$ cat config.mk
export PLATFORM = ihp-sg13g2
export DESIGN_NAME = sdram_fifo_ctrl
export DESIGN_NICKNAME = d
export VERILOG_FILES = /design/src/rtl/sdram_fifo_pkg.sv /design/src/rtl/sync_fifo_fwft.sv /design/src/rtl/sdram_fifo_ctrl.sv
export SDC_FILE = /design/constraint.sdc
export NUM_CORES = 1
export LEC_CHECK = 0
export ABC_AREA = 1
export BUFFER_PORTS_ARGS = -buffer_cell sg13g2_buf_2
export CORE_MARGIN = 20
export CORE_UTILIZATION = 55
export CTS_BUF_LIST = sg13g2_buf_16
export DETAILED_ROUTE_END_ITERATION = 7
export GPL_TIMING_DRIVEN = 0
export PLACE_DENSITY = 0.78
export SKIP_CTS_REPAIR_TIMING = 1
export SLEW_MARGIN = 20
export SYNTH_ARGS = -nofsm -noshare
export SYNTH_HDL_FRONTEND = slang
export SYNTH_SLANG_ARGS = --single-unit
$ cat constraint.sdc
create_clock -name clk -period 2.29 [get_ports clk]
set_input_delay 0 -clock clk [delete_from_list [all_inputs] [get_ports clk]]
set_output_delay 0 -clock clk [all_outputs]
set_load 0.03 [all_outputs]
$ cat src/rtl/sdram_fifo_pkg.sv
// Shared types and default widths for the SDRAM ring-buffer FIFO controller.
package sdram_fifo_pkg;

    localparam int DATA_W_DEF    = 16;
    localparam int ADDR_W_DEF    = 23;
    localparam int BURST_LEN_DEF = 8;

    typedef enum logic [1:0] {
        IDLE     = 2'd0,
        WR_BURST = 2'd1,
        RD_BURST = 2'd2
    } ctrl_state_e;

endpackage

$ cat src/rtl/sync_fifo_fwft.sv
// Synchronous first-word-fall-through FIFO: head_o always shows the oldest
// stored word. Pushes while full and pops while empty are ignored.
module sync_fifo_fwft #(
    parameter int WIDTH = 16,
    parameter int DEPTH = 32,
    localparam int AW   = $clog2(DEPTH)
) (
    input  logic             clk,
    input  logic             rst,
    input  logic             push_i,
    input  logic [WIDTH-1:0] push_data_i,
    input  logic             pop_i,
    output logic [WIDTH-1:0] head_o,
    output logic [AW:0]      level_o,
    output logic             full_o,
    output logic             empty_o
);

    logic [WIDTH-1:0] mem_q [DEPTH];
    logic [AW-1:0]    wr_ptr_q;
    logic [AW-1:0]    rd_ptr_q;
    logic [AW:0]      level_q;
    logic [AW:0]      level_d;
    logic             push_ok;
    logic             pop_ok;

    assign full_o  = (level_q == (AW+1)'(DEPTH));
    assign empty_o = (level_q == '0);
    assign push_ok = push_i && !full_o;
    assign pop_ok  = pop_i && !empty_o;
    assign head_o  = mem_q[rd_ptr_q];
    assign level_o = level_q;

    // level follows accepted pushes minus accepted pops
    always_comb begin
        level_d = level_q;
        if (push_ok && !pop_ok) begin
            level_d = level_q + 1'b1;
        end else if (pop_ok && !push_ok) begin
            level_d = level_q - 1'b1;
        end
    end

    // storage and pointers; storage cleared so the head reads 0 out of reset
    always_ff @(posedge clk) begin
        if (rst) begin
            wr_ptr_q <= '0;
            rd_ptr_q <= '0;
            level_q  <= '0;
            for (int i = 0; i < DEPTH; i++) begin
                mem_q[i] <= '0;
            end
        end else begin
            if (push_ok) begin
                mem_q[wr_ptr_q] <= push_data_i;
                wr_ptr_q        <= wr_ptr_q + 1'b1;
            end
            if (pop_ok) begin
                rd_ptr_q <= rd_ptr_q + 1'b1;
            end
            level_q <= level_d;
        end
    end

endmodule

$ cat src/rtl/sdram_fifo_ctrl.sv
// SDRAM-backed ring FIFO controller. User words are staged in a write FIFO
// and flushed to SDRAM in bursts; bursts are read back into a read FIFO.
// Macro SDRAM_FIFO_RD_PATH_EN builds the read path; without it only write
// bursts run and the ring stalls once full.
//
// state    | meaning
// IDLE     | choose next burst, write has priority
// WR_BURST | sd_wr_req high, one write-FIFO pop per sd_wr_ack
// RD_BURST | sd_rd_req high, one read-FIFO push per sd_rd_valid
module sdram_fifo_ctrl
    import sdram_fifo_pkg::*;
#(
    parameter int          DATA_W     = DATA_W_DEF,
    parameter int          ADDR_W     = ADDR_W_DEF,
    parameter int          BURST_LEN  = BURST_LEN_DEF,
    parameter int          FIFO_DEPTH = 32,
    parameter int unsigned BASE_ADDR  = 0,
    parameter int unsigned END_ADDR   = 2**23-1
) (
    input  logic              clk,
    input  logic              rst,
    input  logic              usr_wr_en,
    input  logic [DATA_W-1:0] usr_wr_data,
    output logic              usr_wr_full,
    output logic              usr_ovf,
    input  logic              usr_rd_en,
    output logic [DATA_W-1:0] usr_rd_data,
    output logic              usr_rd_empty,
    input  logic              rd_run,
    output logic              sd_wr_req,
    output logic [ADDR_W-1:0] sd_wr_addr,
    input  logic              sd_wr_ack,
    output logic [DATA_W-1:0] sd_wr_data,
    output logic              sd_rd_req,
    output logic [ADDR_W-1:0] sd_rd_addr,
    input  logic              sd_rd_valid,
    input  logic [DATA_W-1:0] sd_rd_data
);

    localparam int          LW          = $clog2(FIFO_DEPTH) + 1;
    localparam int          BW          = $clog2(BURST_LEN);
    // number of distinct burst start addresses in the ring
    localparam int unsigned RING_BURSTS = (END_ADDR - BASE_ADDR) / BURST_LEN + 1;
    localparam int          CNT_W       = $clog2(RING_BURSTS + 1);

    ctrl_state_e       state_q, state_d;
    logic [BW-1:0]     beat_q, beat_d;
    logic [ADDR_W-1:0] wr_addr_q, wr_addr_d;
    logic [ADDR_W-1:0] rd_addr_q, rd_addr_d;
    logic [CNT_W-1:0]  avail_q, avail_d;
    logic              ovf_q;
    logic              wr_done, rd_done;
    logic              wr_go, rd_go;
    logic              wr_beat, rd_beat;
    logic              last_beat;
    logic [LW-1:0]     wr_level;
    logic              wr_empty_unused;

    function automatic logic [ADDR_W-1:0] next_addr(input logic [ADDR_W-1:0] a);
        logic [ADDR_W:0] sum;
        sum = {1'b0, a} + (ADDR_W+1)'(BURST_LEN);
        if (sum > (ADDR_W+1)'(END_ADDR)) begin
            return ADDR_W'(BASE_ADDR);
        end
        return sum[ADDR_W-1:0];
    endfunction

    sync_fifo_fwft #(.WIDTH(DATA_W), .DEPTH(FIFO_DEPTH)) u_wr_fifo (
        .clk         (clk),
        .rst         (rst),
        .push_i      (usr_wr_en),
        .push_data_i (usr_wr_data),
        .pop_i       (wr_beat),
        .head_o      (sd_wr_data),
        .level_o     (wr_level),
        .full_o      (usr_wr_full),
        .empty_o     (wr_empty_unused)
    );

    assign wr_beat   = (state_q == WR_BURST) && sd_wr_ack;
    assign wr_go     = (wr_level >= LW'(BURST_LEN)) && (avail_q < CNT_W'(RING_BURSTS));
    assign last_beat = (beat_q == BW'(BURST_LEN - 1));
    assign sd_wr_req = (state_q == WR_BURST);
    assign sd_wr_addr = wr_addr_q;
    assign usr_ovf   = ovf_q;

`ifdef SDRAM_FIFO_RD_PATH_EN
    logic [LW-1:0] rd_level;
    logic          rd_full_unused;

    sync_fifo_fwft #(.WIDTH(DATA_W), .DEPTH(FIFO_DEPTH)) u_rd_fifo (
        .clk         (clk),
        .rst         (rst),
        .push_i      (rd_beat),
        .push_data_i (sd_rd_data),
        .pop_i       (usr_rd_en),
        .head_o      (usr_rd_data),
        .level_o     (rd_level),
        .full_o      (rd_full_unused),
        .empty_o     (usr_rd_empty)
    );

    assign rd_beat   = (state_q == RD_BURST) && sd_rd_valid;
    assign rd_go     = rd_run && (rd_level <= LW'(FIFO_DEPTH - BURST_LEN)) && (avail_q != '0);
    assign sd_rd_req = (state_q == RD_BURST);
`else
    logic unused_rd_inputs;

    assign unused_rd_inputs = ^{rd_run, usr_rd_en, sd_rd_valid, sd_rd_data};
    assign rd_beat      = 1'b0;
    assign rd_go        = 1'b0;
    assign sd_rd_req    = 1'b0;
    assign usr_rd_empty = 1'b1;
    assign usr_rd_data  = '0;
`endif
    assign sd_rd_addr = rd_addr_q;

    // burst sequencing: pick a burst in IDLE, count beats, advance address on the last one
    always_comb begin
        state_d   = state_q;
        beat_d    = beat_q;
        wr_addr_d = wr_addr_q;
        rd_addr_d = rd_addr_q;
        wr_done   = 1'b0;
        rd_done   = 1'b0;
        unique case (state_q)
            IDLE: begin
                beat_d = '0;
                if (wr_go) begin
                    state_d = WR_BURST;
                end else if (rd_go) begin
                    state_d = RD_BURST;
                end
            end
            WR_BURST: begin
                if (wr_beat) begin
                    if (last_beat) begin
                        state_d   = IDLE;
                        beat_d    = '0;
                        wr_addr_d = next_addr(wr_addr_q);
                        wr_done   = 1'b1;
                    end else begin
                        beat_d = beat_q + 1'b1;
                    end
                end
            end
            RD_BURST: begin
                if (rd_beat) begin
                    if (last_beat) begin
                        state_d   = IDLE;
                        beat_d    = '0;
                        rd_addr_d = next_addr(rd_addr_q);
                        rd_done   = 1'b1;
                    end else begin
                        beat_d = beat_q + 1'b1;
                    end
                end
            end
            default: state_d = IDLE;
        endcase
    end

    // bursts held in SDRAM: up on write completion, down on read completion, clamped to the ring
    always_comb begin
        avail_d = avail_q;
        if (wr_done && !rd_done && (avail_q != CNT_W'(RING_BURSTS))) begin
            avail_d = avail_q + 1'b1;
        end else if (rd_done && !wr_done && (avail_q != '0)) begin
            avail_d = avail_q - 1'b1;
        end
    end

    // controller registers; the overflow flag is sticky until reset
    always_ff @(posedge clk) begin
        if (rst) begin
            state_q   <= IDLE;
            beat_q    <= '0;
            wr_addr_q <= ADDR_W'(BASE_ADDR);
            rd_addr_q <= ADDR_W'(BASE_ADDR);
            avail_q   <= '0;
            ovf_q     <= 1'b0;
        end else begin
            state_q   <= state_d;
            beat_q    <= beat_d;
            wr_addr_q <= wr_addr_d;
            rd_addr_q <= rd_addr_d;
            avail_q   <= avail_d;
            ovf_q     <= ovf_q | (usr_wr_en & usr_wr_full);
        end
    end

endmodule

Word-level counts from Yosys, hierarchy flattened --
Memories as Yosys holds them, arrays and structs flattened. A register that Yosys moved wholly into a read port is not among the register bits. Cells that the tools add are included.
Cells by class: $add $sub $neg 7, $lt $le $gt $ge 3, eq/ne operators 8, mux-type cells 29, bitwise logic cells 3, reductions and logical operators 19
Operator list (number):
- $mux W23 | 2
- $add A23 B4 Y24 const B | 1
- $gt A24 B23 Y1 const B | 1
- $add A21 B1 Y21 const B | 1
- $lt A21 B21 Y1 const B | 1
- $mux W21 | 1
- $ne A21 B21 Y1 const B | 1
- $mux W16 | 1
- $reduce_or A16 Y1 | 1
- $mux W5 | 3
- $mux W1 | 13
- $mux W6 | 2
- $add A5 B1 Y5 const B | 2
- $logic_and A1 B1 Y1 | 7
- $add A6 B1 Y6 const B | 1
- $eq A6 B6 Y1 const B | 1
- $ge A6 B4 Y1 const B | 1
- $logic_not A6 Y1 | 1
- $mux W2 | 3
- $mux W3 | 2
- $pmux W2 S3 | 1
- $pmux W3 S2 | 1
- $sub A6 B1 Y6 const B | 1
- $logic_not A1 Y1 | 4
- other kinds (14) | 16
Word-level totals: register bits 66, bits in writable memories 512, bits of input ports 39, output and inout port bits 83, logic and storage cells 78, memories kept 1
Memories:
- u_wr_fifo.mem_q | depth 32, width 16, rd ports 1, clocked after memory_dff 1, wr ports 32, line sync_fifo_fwft.sv:19 | logic [WIDTH-1:0] mem_q [DEPTH];

Longest topological paths before layout --
Gate-level depths: netlist (run 1).
word-level depth 8, depth in mapped cells 15, mapped depth without buffers 15

Hierarchy --
From an unflattened synthesis (run 1), not the netlist that was laid out.
Second synthesis, totals: cells, all modules 3269, area, all modules 52150.0 um^2
Modules (own cells, without submodules):
- sync_fifo_fwft | times used 1, cells an instance 2952, area an instance 47733.8 um^2, seq. area each 26111.0 um^2
- sdram_fifo_ctrl | times used 1, cells an instance 317, area an instance 4416.2 um^2, seq. area each 2253.5 um^2

Least setup slack after synthesis (run 1) --
OpenSTA, ideal clock, no wires.
path type reg2reg, from reg wr_addr_q[3] (netlist: sd_wr_addr[3]), to reg wr_addr_q[22] (netlist: sd_wr_addr[22]), library setup time 0.118 ns, arrival time 1.671 ns, data required time 2.172 ns, slack 0.501 ns, stages on the path, launching flop included 13, buffers on the path 0, clock period less this slack 1.789 ns, cell sequence dfrbpq_1 > nand2_1 > nor3_1 > nand3_1 > nor3_2 > nand4_1 > nor3_2 > nand4_1 > nor3_2 > nand2_2 > nor2b_2 > nand2_2 > nor2b_1
On the way: cells in the longest elaborated chain, start to end 7
Ends and longest elaborated chain:
- start: declaration | line sdram_fifo_ctrl.sv:48 | logic [ADDR_W-1:0] wr_addr_q, wr_addr_d;
- start signal: assignment | line sdram_fifo_ctrl.sv:178 | wr_addr_q <= ADDR_W'(BASE_ADDR);
- start signal: assignment | line sdram_fifo_ctrl.sv:185 | wr_addr_q <= wr_addr_d;
- $add A23 B4 Y24 * | line sdram_fifo_ctrl.sv:61 | sum = {1'b0, a} + (ADDR_W+1)'(BURST_LEN);
- $gt A24 B23 Y1 | line sdram_fifo_ctrl.sv:62 | if (sum > (ADDR_W+1)'(END_ADDR)) begin
- $mux W1 | line sdram_fifo_ctrl.sv:62
- $mux W1 | line sdram_fifo_ctrl.sv:137 | if (last_beat) begin
- $mux W1 | line sdram_fifo_ctrl.sv:136 | if (wr_beat) begin
- $mux W1 | line sdram_fifo_ctrl.sv:126 | unique case (state_q)
- $mux W23 * | line sdram_fifo_ctrl.sv:65 | return sum[ADDR_W-1:0];
Every way passes the cells marked *; elsewhere a longest branch is shown, timed or not. The select of a mux whose other input is x is not followed. A chain may end at the register's enable or synchronous reset.

==> metrics.md, run 1 <==
| Metric | Value |
|---|---|
| Vias in the first global route | `26000` |
| RSZ-0062 raised after global routing | `true` |
| Final worst-path cycle share | `98.4%` |
| Root buf cell | `buf_16` |
| Mean Syn Cell Area | `15.4 um2` |
| Crit Path Max Fanout | `8` |
| Std cell rows | `79` |
| Final setup margin | `0.0372 ns` |
| MaxCap Viol Count | `0` |
| Pin count of the biggest net entering global routing | `17` |
| Pre-CTS setup slack | `-0.565 ns` |
| CTS tree | `done` |
| Minimum clock period | `2.25 ns` |
| # setup viols final | `0` |
| Post-DP HPWL | `129 mm` |
| Flop2flop setup slack | `0.08 ns` |
| Initial antenna violation count | `0` |
| Mapped Area | `50600 um2` |
| Critical path type | `reg -> out` |
| Final wirelength | `167 mm` |
| Crit start category | `register` |
| Max Freq | `444 MHz` |
| Core area | `90400 um2` |
| Worst R2R End | `u_wr_fifo.mem_q[15][11]` |
| Die area | `118000 um2` |
| 1st-iter DRT viols | `3215` |
| # DRC | `0` |
| Worst EP required | `2.29 ns` |
| Gr ovfl total | `0` |
| H-tree depth | `4` |
| Setup Skew | `0.00788 ns` |
| Reg2reg start | `u_wr_fifo.level_o[0]` |
| Routability-driven placement congestion ratio | `0.565` |
| Clock slew at reported path FFs | `0.03 ns` |
| First-pass GRT wire length | `226 mm` |
| Cell variety after synth | `28` |
| Yosys Warn Count | `1` |
| Peak VDD IR | `13500 uV` |
| Number of I/O port buffers | `57` |
| Min-delay src | `rst` |
| Die Height | `343 um` |
| Nets | `4341` |
| Area Growth Syn to Fin | `24.9%` |
| Clk buf depth | `3` |
| Leak Pwr | `2080 nW` |
| Slew Viols, Final | `0` |
| Cts bufs inserted | `90` |
| Status | `complete, but fails checks` |
| Commonest non-fill, non-tap cells in the layout | `o21ai_1 (713), nand2_1 (683), tiehi (580)` |
| Initial Util | `56.0%` |
| Die extent in x | `343 um` |
| Placed Area | `57400 um2` |
| Metal2 WL | `62.9 mm` |
| Reg2reg path depth | `13` |
| Tap cells | `0` |
| Via count | `28200` |
| Slew HR | `79.4%` |
| Seq/Total Area, Yosys | `56.0%` |
| Global Route Usage Sum | `17.9%` |
| Worst-Skew Late Latency | `0.34 ns` |
| IO Pins | `122` |
| Seq cells post-synth | `579` |
| Pre-Repair DR Iteration Count | `5` |
| Worst Hold Class | `in -> reg` |
| Critical Path Sink | `sd_wr_data[0]` |
| # clock sinks | `579` |
| Worst EP arrival | `2.25 ns` |
| Worst-margin pin slew | `0.517 ns` |
| Pwr per Cell Area | `404 nW/um2` |
| Metal3 wire len | `72.7 mm` |
| Crit. End Element | `output pin` |
| Final instance area | `63300 um2` |
| Metal4 wire length | `27.6 mm` |
| Failing checks | `max-fanout violations` |
| Max-fanout violation count | `1` |
| Most common cell after layout, fill and taps aside | `o21ai_1` |
| Final Hold Fails | `0` |
| Avg Vias per Cell | `6.55` |
| Antenna cell count | `0` |
| Share of cells above drive strength 1 | `8.17%` |
| ANT nets after route | `0` |
| Mapped Cells | `3279` |
| Mean routed wirelength per cell | `38.7 um` |
flip-flops by register name, summed over array words and instances (netlist names), named ones only:
| signal | cells |
|---|---|
| u_wr_fifo.wr_ptr_q | 5 |
| sd_wr_addr | 20 |
| u_wr_fifo.rd_ptr_q | 5 |
| u_wr_fifo.mem_q | 512 |
| u_wr_fifo.level_o | 6 |
| state_q | 1 |
| avail_q | 21 |
| usr_ovf | 1 |
| beat_q | 3 |
worst max-delay path: stages, from the launching register on:
cell      delay, ns
dfrbpq_1       0.23
buf_2          0.12
buf_4          0.11
buf_1          0.17
buf_4          0.24
a21oi_1        0.09
a22oi_1        0.11
nand2b_1       0.12
nand3_1        0.21
and2_1         0.15
a21oi_1        0.18
buf_2          0.18
cells in the mapped netlist (all sizes together):
| cell | n | share of area [%] |
|---|---|---|
| o21ai | 713 | 13 |
| nand2 | 693 | 10 |
| dfrbpq | 579 | 56 |
| buf | 368 | 5.3 |
| a21oi | 336 | 6.0 |
| inv | 183 | 2.0 |
| nand3 | 81 | 1.5 |
| nor2 | 74 | 1.1 |
| a21o | 71 | 1.8 |
| nor3 | 61 | 1.2 |
| nand2b | 32 | 0.57 |
| a22oi | 29 | 0.62 |
| and2 | 13 | 0.23 |
| nor2b | 13 | 0.24 |
| xnor2 | 8 | 0.23 |
| a221oi | 7 | 0.20 |
| nand4 | 4 | 0.086 |
| nor4 | 4 | 0.086 |
| and3 | 3 | 0.075 |
| xor2 | 3 | 0.086 |
| mux2 | 2 | 0.072 |
| tiehi | 1 | 0.014 |
| tielo | 1 | 0.014 |
report_power, final:
part / total [mW] / switching [mW] / internal (mW)
logic: 2.26 / 1.62 / 0.637
registers: 13.9 / 0.0449 / 13.8
clock network: 9.39 / 3.18 / 6.21
stage by stage:
| stage | setup TNS, ns | power, mW | cells | hold slack, ns | utilization, % |
|---|---|---|---|---|---|
| after floorplan | 0 | 15.1 | 3900 | 0.128 | - |
| after global placement | -0.522 | 15.8 | 3957 | 0.199 | 61.5 |
| after detailed placement | -30.23 | 16.0 | 4193 | 0.218 | 63.4 |
| after CTS | -39.28 | 25.2 | 4291 | -0.173 | 68.4 |
| after global routing | -0.122 | 25.9 | 4308 | 0.160 | 69.9 |
| final | 0 | 25.5 | 4308 | 0.190 | 69.9 |
cells by family after synthesis:
kind of cell	after synthesis	share of synthesized area [%]
compound gates	1156	21.4
xor+xnor	11	0.315
buf+inv	551	7.26
flops	579	56.0
mux	2	0.0717
other cells	2	0.0287
simple gates	978	14.9
area by class of cell:
type | instances | area (um2)
clock buffer | 98 | 4450
timing repair buffer | 322 | 3470
fill | 4219 | 27200
tie | 623 | 4520
inverter | 183 | 1000
sequential | 579 | 28400
buffer | 356 | 2780
multi-input combinational | 2147 | 18700
worst min-delay path by stage:
stage,endpoint,cells past startpoint
detailed placement,usr_ovf,3
finish,u_wr_fifo.mem_q[6][4],5
global route,u_wr_fifo.mem_q[6][1],5
floorplan,beat_q[0],2
CTS,usr_ovf,3
global placement,usr_ovf,3
routing by layer:
metal   global-route usage [%]  vias up  share of wire, %
Metal4                    5.69      261                17
Metal2                    37.8    12900                38
Metal1                       -    12800                 -
Metal3                    28.8     2331                44
Metal5                   0.690        -               2.0
(Power assumes the default switching activity.)
==> run 2, diff against run 1 <==
CORE_UTILIZATION = 40   (was 55)
PLACE_DENSITY = 0.61   (was 0.78)
==> metrics.md, run 2 (synthesis gave the netlist of run 1 again) <==
| Metric | Value |
|---|---|
| Status | `complete, but fails checks` |
| Failing checks | `max-fanout violations` |
| Peak VDD IR | `12400 uV` |
| Area Growth Syn to Fin | `26.5%` |
| Pwr per Cell Area | `403 nW/um2` |
| Initial Util | `40.6%` |
| Worst-margin pin slew | `0.443 ns` |
| Crit Path Max Fanout | `8` |
| Placed Area | `57400 um2` |
| Fillers | `7168` |
| Non-filler cells, final | `4313` |
| Vias in the first global route | `26100` |
| Final worst-path cycle share | `97.2%` |
| CTS tree | `done` |
| Share of cells above drive strength 1 | `9.23%` |
| Via count | `27700` |
| Worst EP required | `2.29 ns` |
| Power Total | `25.8 mW` |
| Core area | `125000 um2` |
| Final instance area | `64100 um2` |
| Footprint of the multi-input gates | `18700 um2` |
| Crit start category | `register` |
| Clk buf depth | `3` |
| Worst-Skew Late Latency | `0.35 ns` |
| Final wirelength | `176 mm` |
| Worst EP arrival | `2.23 ns` |
| RSZ-0062 raised after global routing | `true` |
| Top reg by flops | `u_wr_fifo.mem_q` |
| Antenna cell count | `0` |
| Die Height | `396 um` |
| Cts bufs inserted | `90` |
| Slowest CP cell | `buf_1` |
| H-tree depth | `4` |
| Number of I/O port buffers | `57` |
| Pre-Repair DR Iteration Count | `5` |
| Critical path type | `reg -> out` |
| Std cell rows | `93` |
| Max Freq | `449 MHz` |
| CP max stage delay | `0.39 ns` |
| ANT nets after route | `0` |
| Final Hold Fails | `0` |
| Placed Cells | `4192` |
| Die area | `157000 um2` |
| Mean routed wirelength per cell | `40.8 um` |
| Minimum clock period | `2.23 ns` |
| Tap cells | `0` |
| Max-fanout violation count | `1` |
| Leak Pwr | `4150 nW` |
| Pin count of the biggest net entering global routing | `17` |
| First-pass GRT wire length | `237 mm` |
| Initial antenna violation count | `1` |
| Avg Vias per Cell | `6.42` |
| Worst Hold Class | `in -> reg` |
| Pre-CTS setup slack | `-1.01 ns` |
| Slew Viols, Final | `0` |
| # setup viols final | `0` |
| Crit. End Element | `output pin` |
| Final setup margin | `0.0646 ns` |
| Post-DP HPWL | `138 mm` |
| Slew HR | `82.3%` |
| Reg area | `28400 um2` |
| Root buf cell | `buf_16` |
| Routability-driven placement congestion ratio | `0.527` |
| # DRC | `0` |
| Number of flip-flops under the largest register name | `512` |
| 1st-iter DRT viols | `2897` |
| Gr ovfl total | `0` |
| MaxCap Viol Count | `0` |
| Crit path cell chain | `buf_1, inv_1, buf_1, buf_1, nand3_1, and2_1, a22oi_1, buf_2` |
| Most common cell after layout, fill and taps aside | `o21ai_1` |
| Global Route Usage Sum | `14.3%` |
| Setup Skew | `0.0108 ns` |
| Die extent in x | `396 um` |
| Setup_tns | `0 ns` |
| Nets | `4346` |
| # clock sinks | `579` |
| IO Pins | `122` |
| Clock slew at reported path FFs | `0.03 ns` |
| Commonest non-fill, non-tap cells in the layout | `o21ai_1 (713), nand2_1 (682), tiehi (580)` |
| Most frequent CP cell | `buf_1` |
==> run 2: cell count changes in the layout (fill, tap and decap cells not counted), sizes merged <==
| cell | change |
|---|---|
| buf | +5 |
==> run 2: power by group <==
part           switching [mW]  internal, mW  total, mW
registers              0.0458          13.8       13.9
logic                    1.69         0.706       2.40
clock network            3.29          6.21       9.51
==> run 2: through the flow <==
stage          hold WS (ns)  utilization (%)
3_3_place_gp          0.197             44.6
4_1_cts              -0.212             49.5
5_1_grt               0.167             51.3
3_5_place_dp          0.205             45.9
2_1_floorplan         0.128                -
6_report              0.195             51.3
==> run 2: metal layers <==
layer   GRT usage [%]  wire [um]  part of all wire, %
Metal5          0.710       3550                  2.0
Metal2           31.2      73200                   42
Metal3           24.4      81400                   46
Metal4           1.65      17800                   10
==> run 2: final cells by class <==
class	count	area share (%)
timing repair buffer	325	6.16
buffer	358	4.76
tie	623	7.06
sequential	579	44.3
inverter	183	1.58
clock buffer	98	6.94
multi-input combinational	2147	29.2
==> run 2: final timing paths <==
check | start | end | slack [ns] | cells after the start
hold reg to reg | usr_ovf | usr_ovf | 0.28 | 2
hold / removal | rst | u_wr_fifo.mem_q[6][0] | 0.20 | 5
setup / recovery | register | sd_wr_data[6] | 0.06 | 8
setup reg to reg | u_wr_fifo.level_o[0] | u_wr_fifo.mem_q[12][13] | 0.07 | 15
==> run 2: worst max-delay path: cells and delay by family (launching register included) <==
family | cells | cell delay, ns
buffers and inverters | 5 | 1.13
AND/OR/NAND/NOR | 2 | 0.43
AO/OA/AOI/OAI | 1 | 0.15
flip-flops | 1 | 0.16
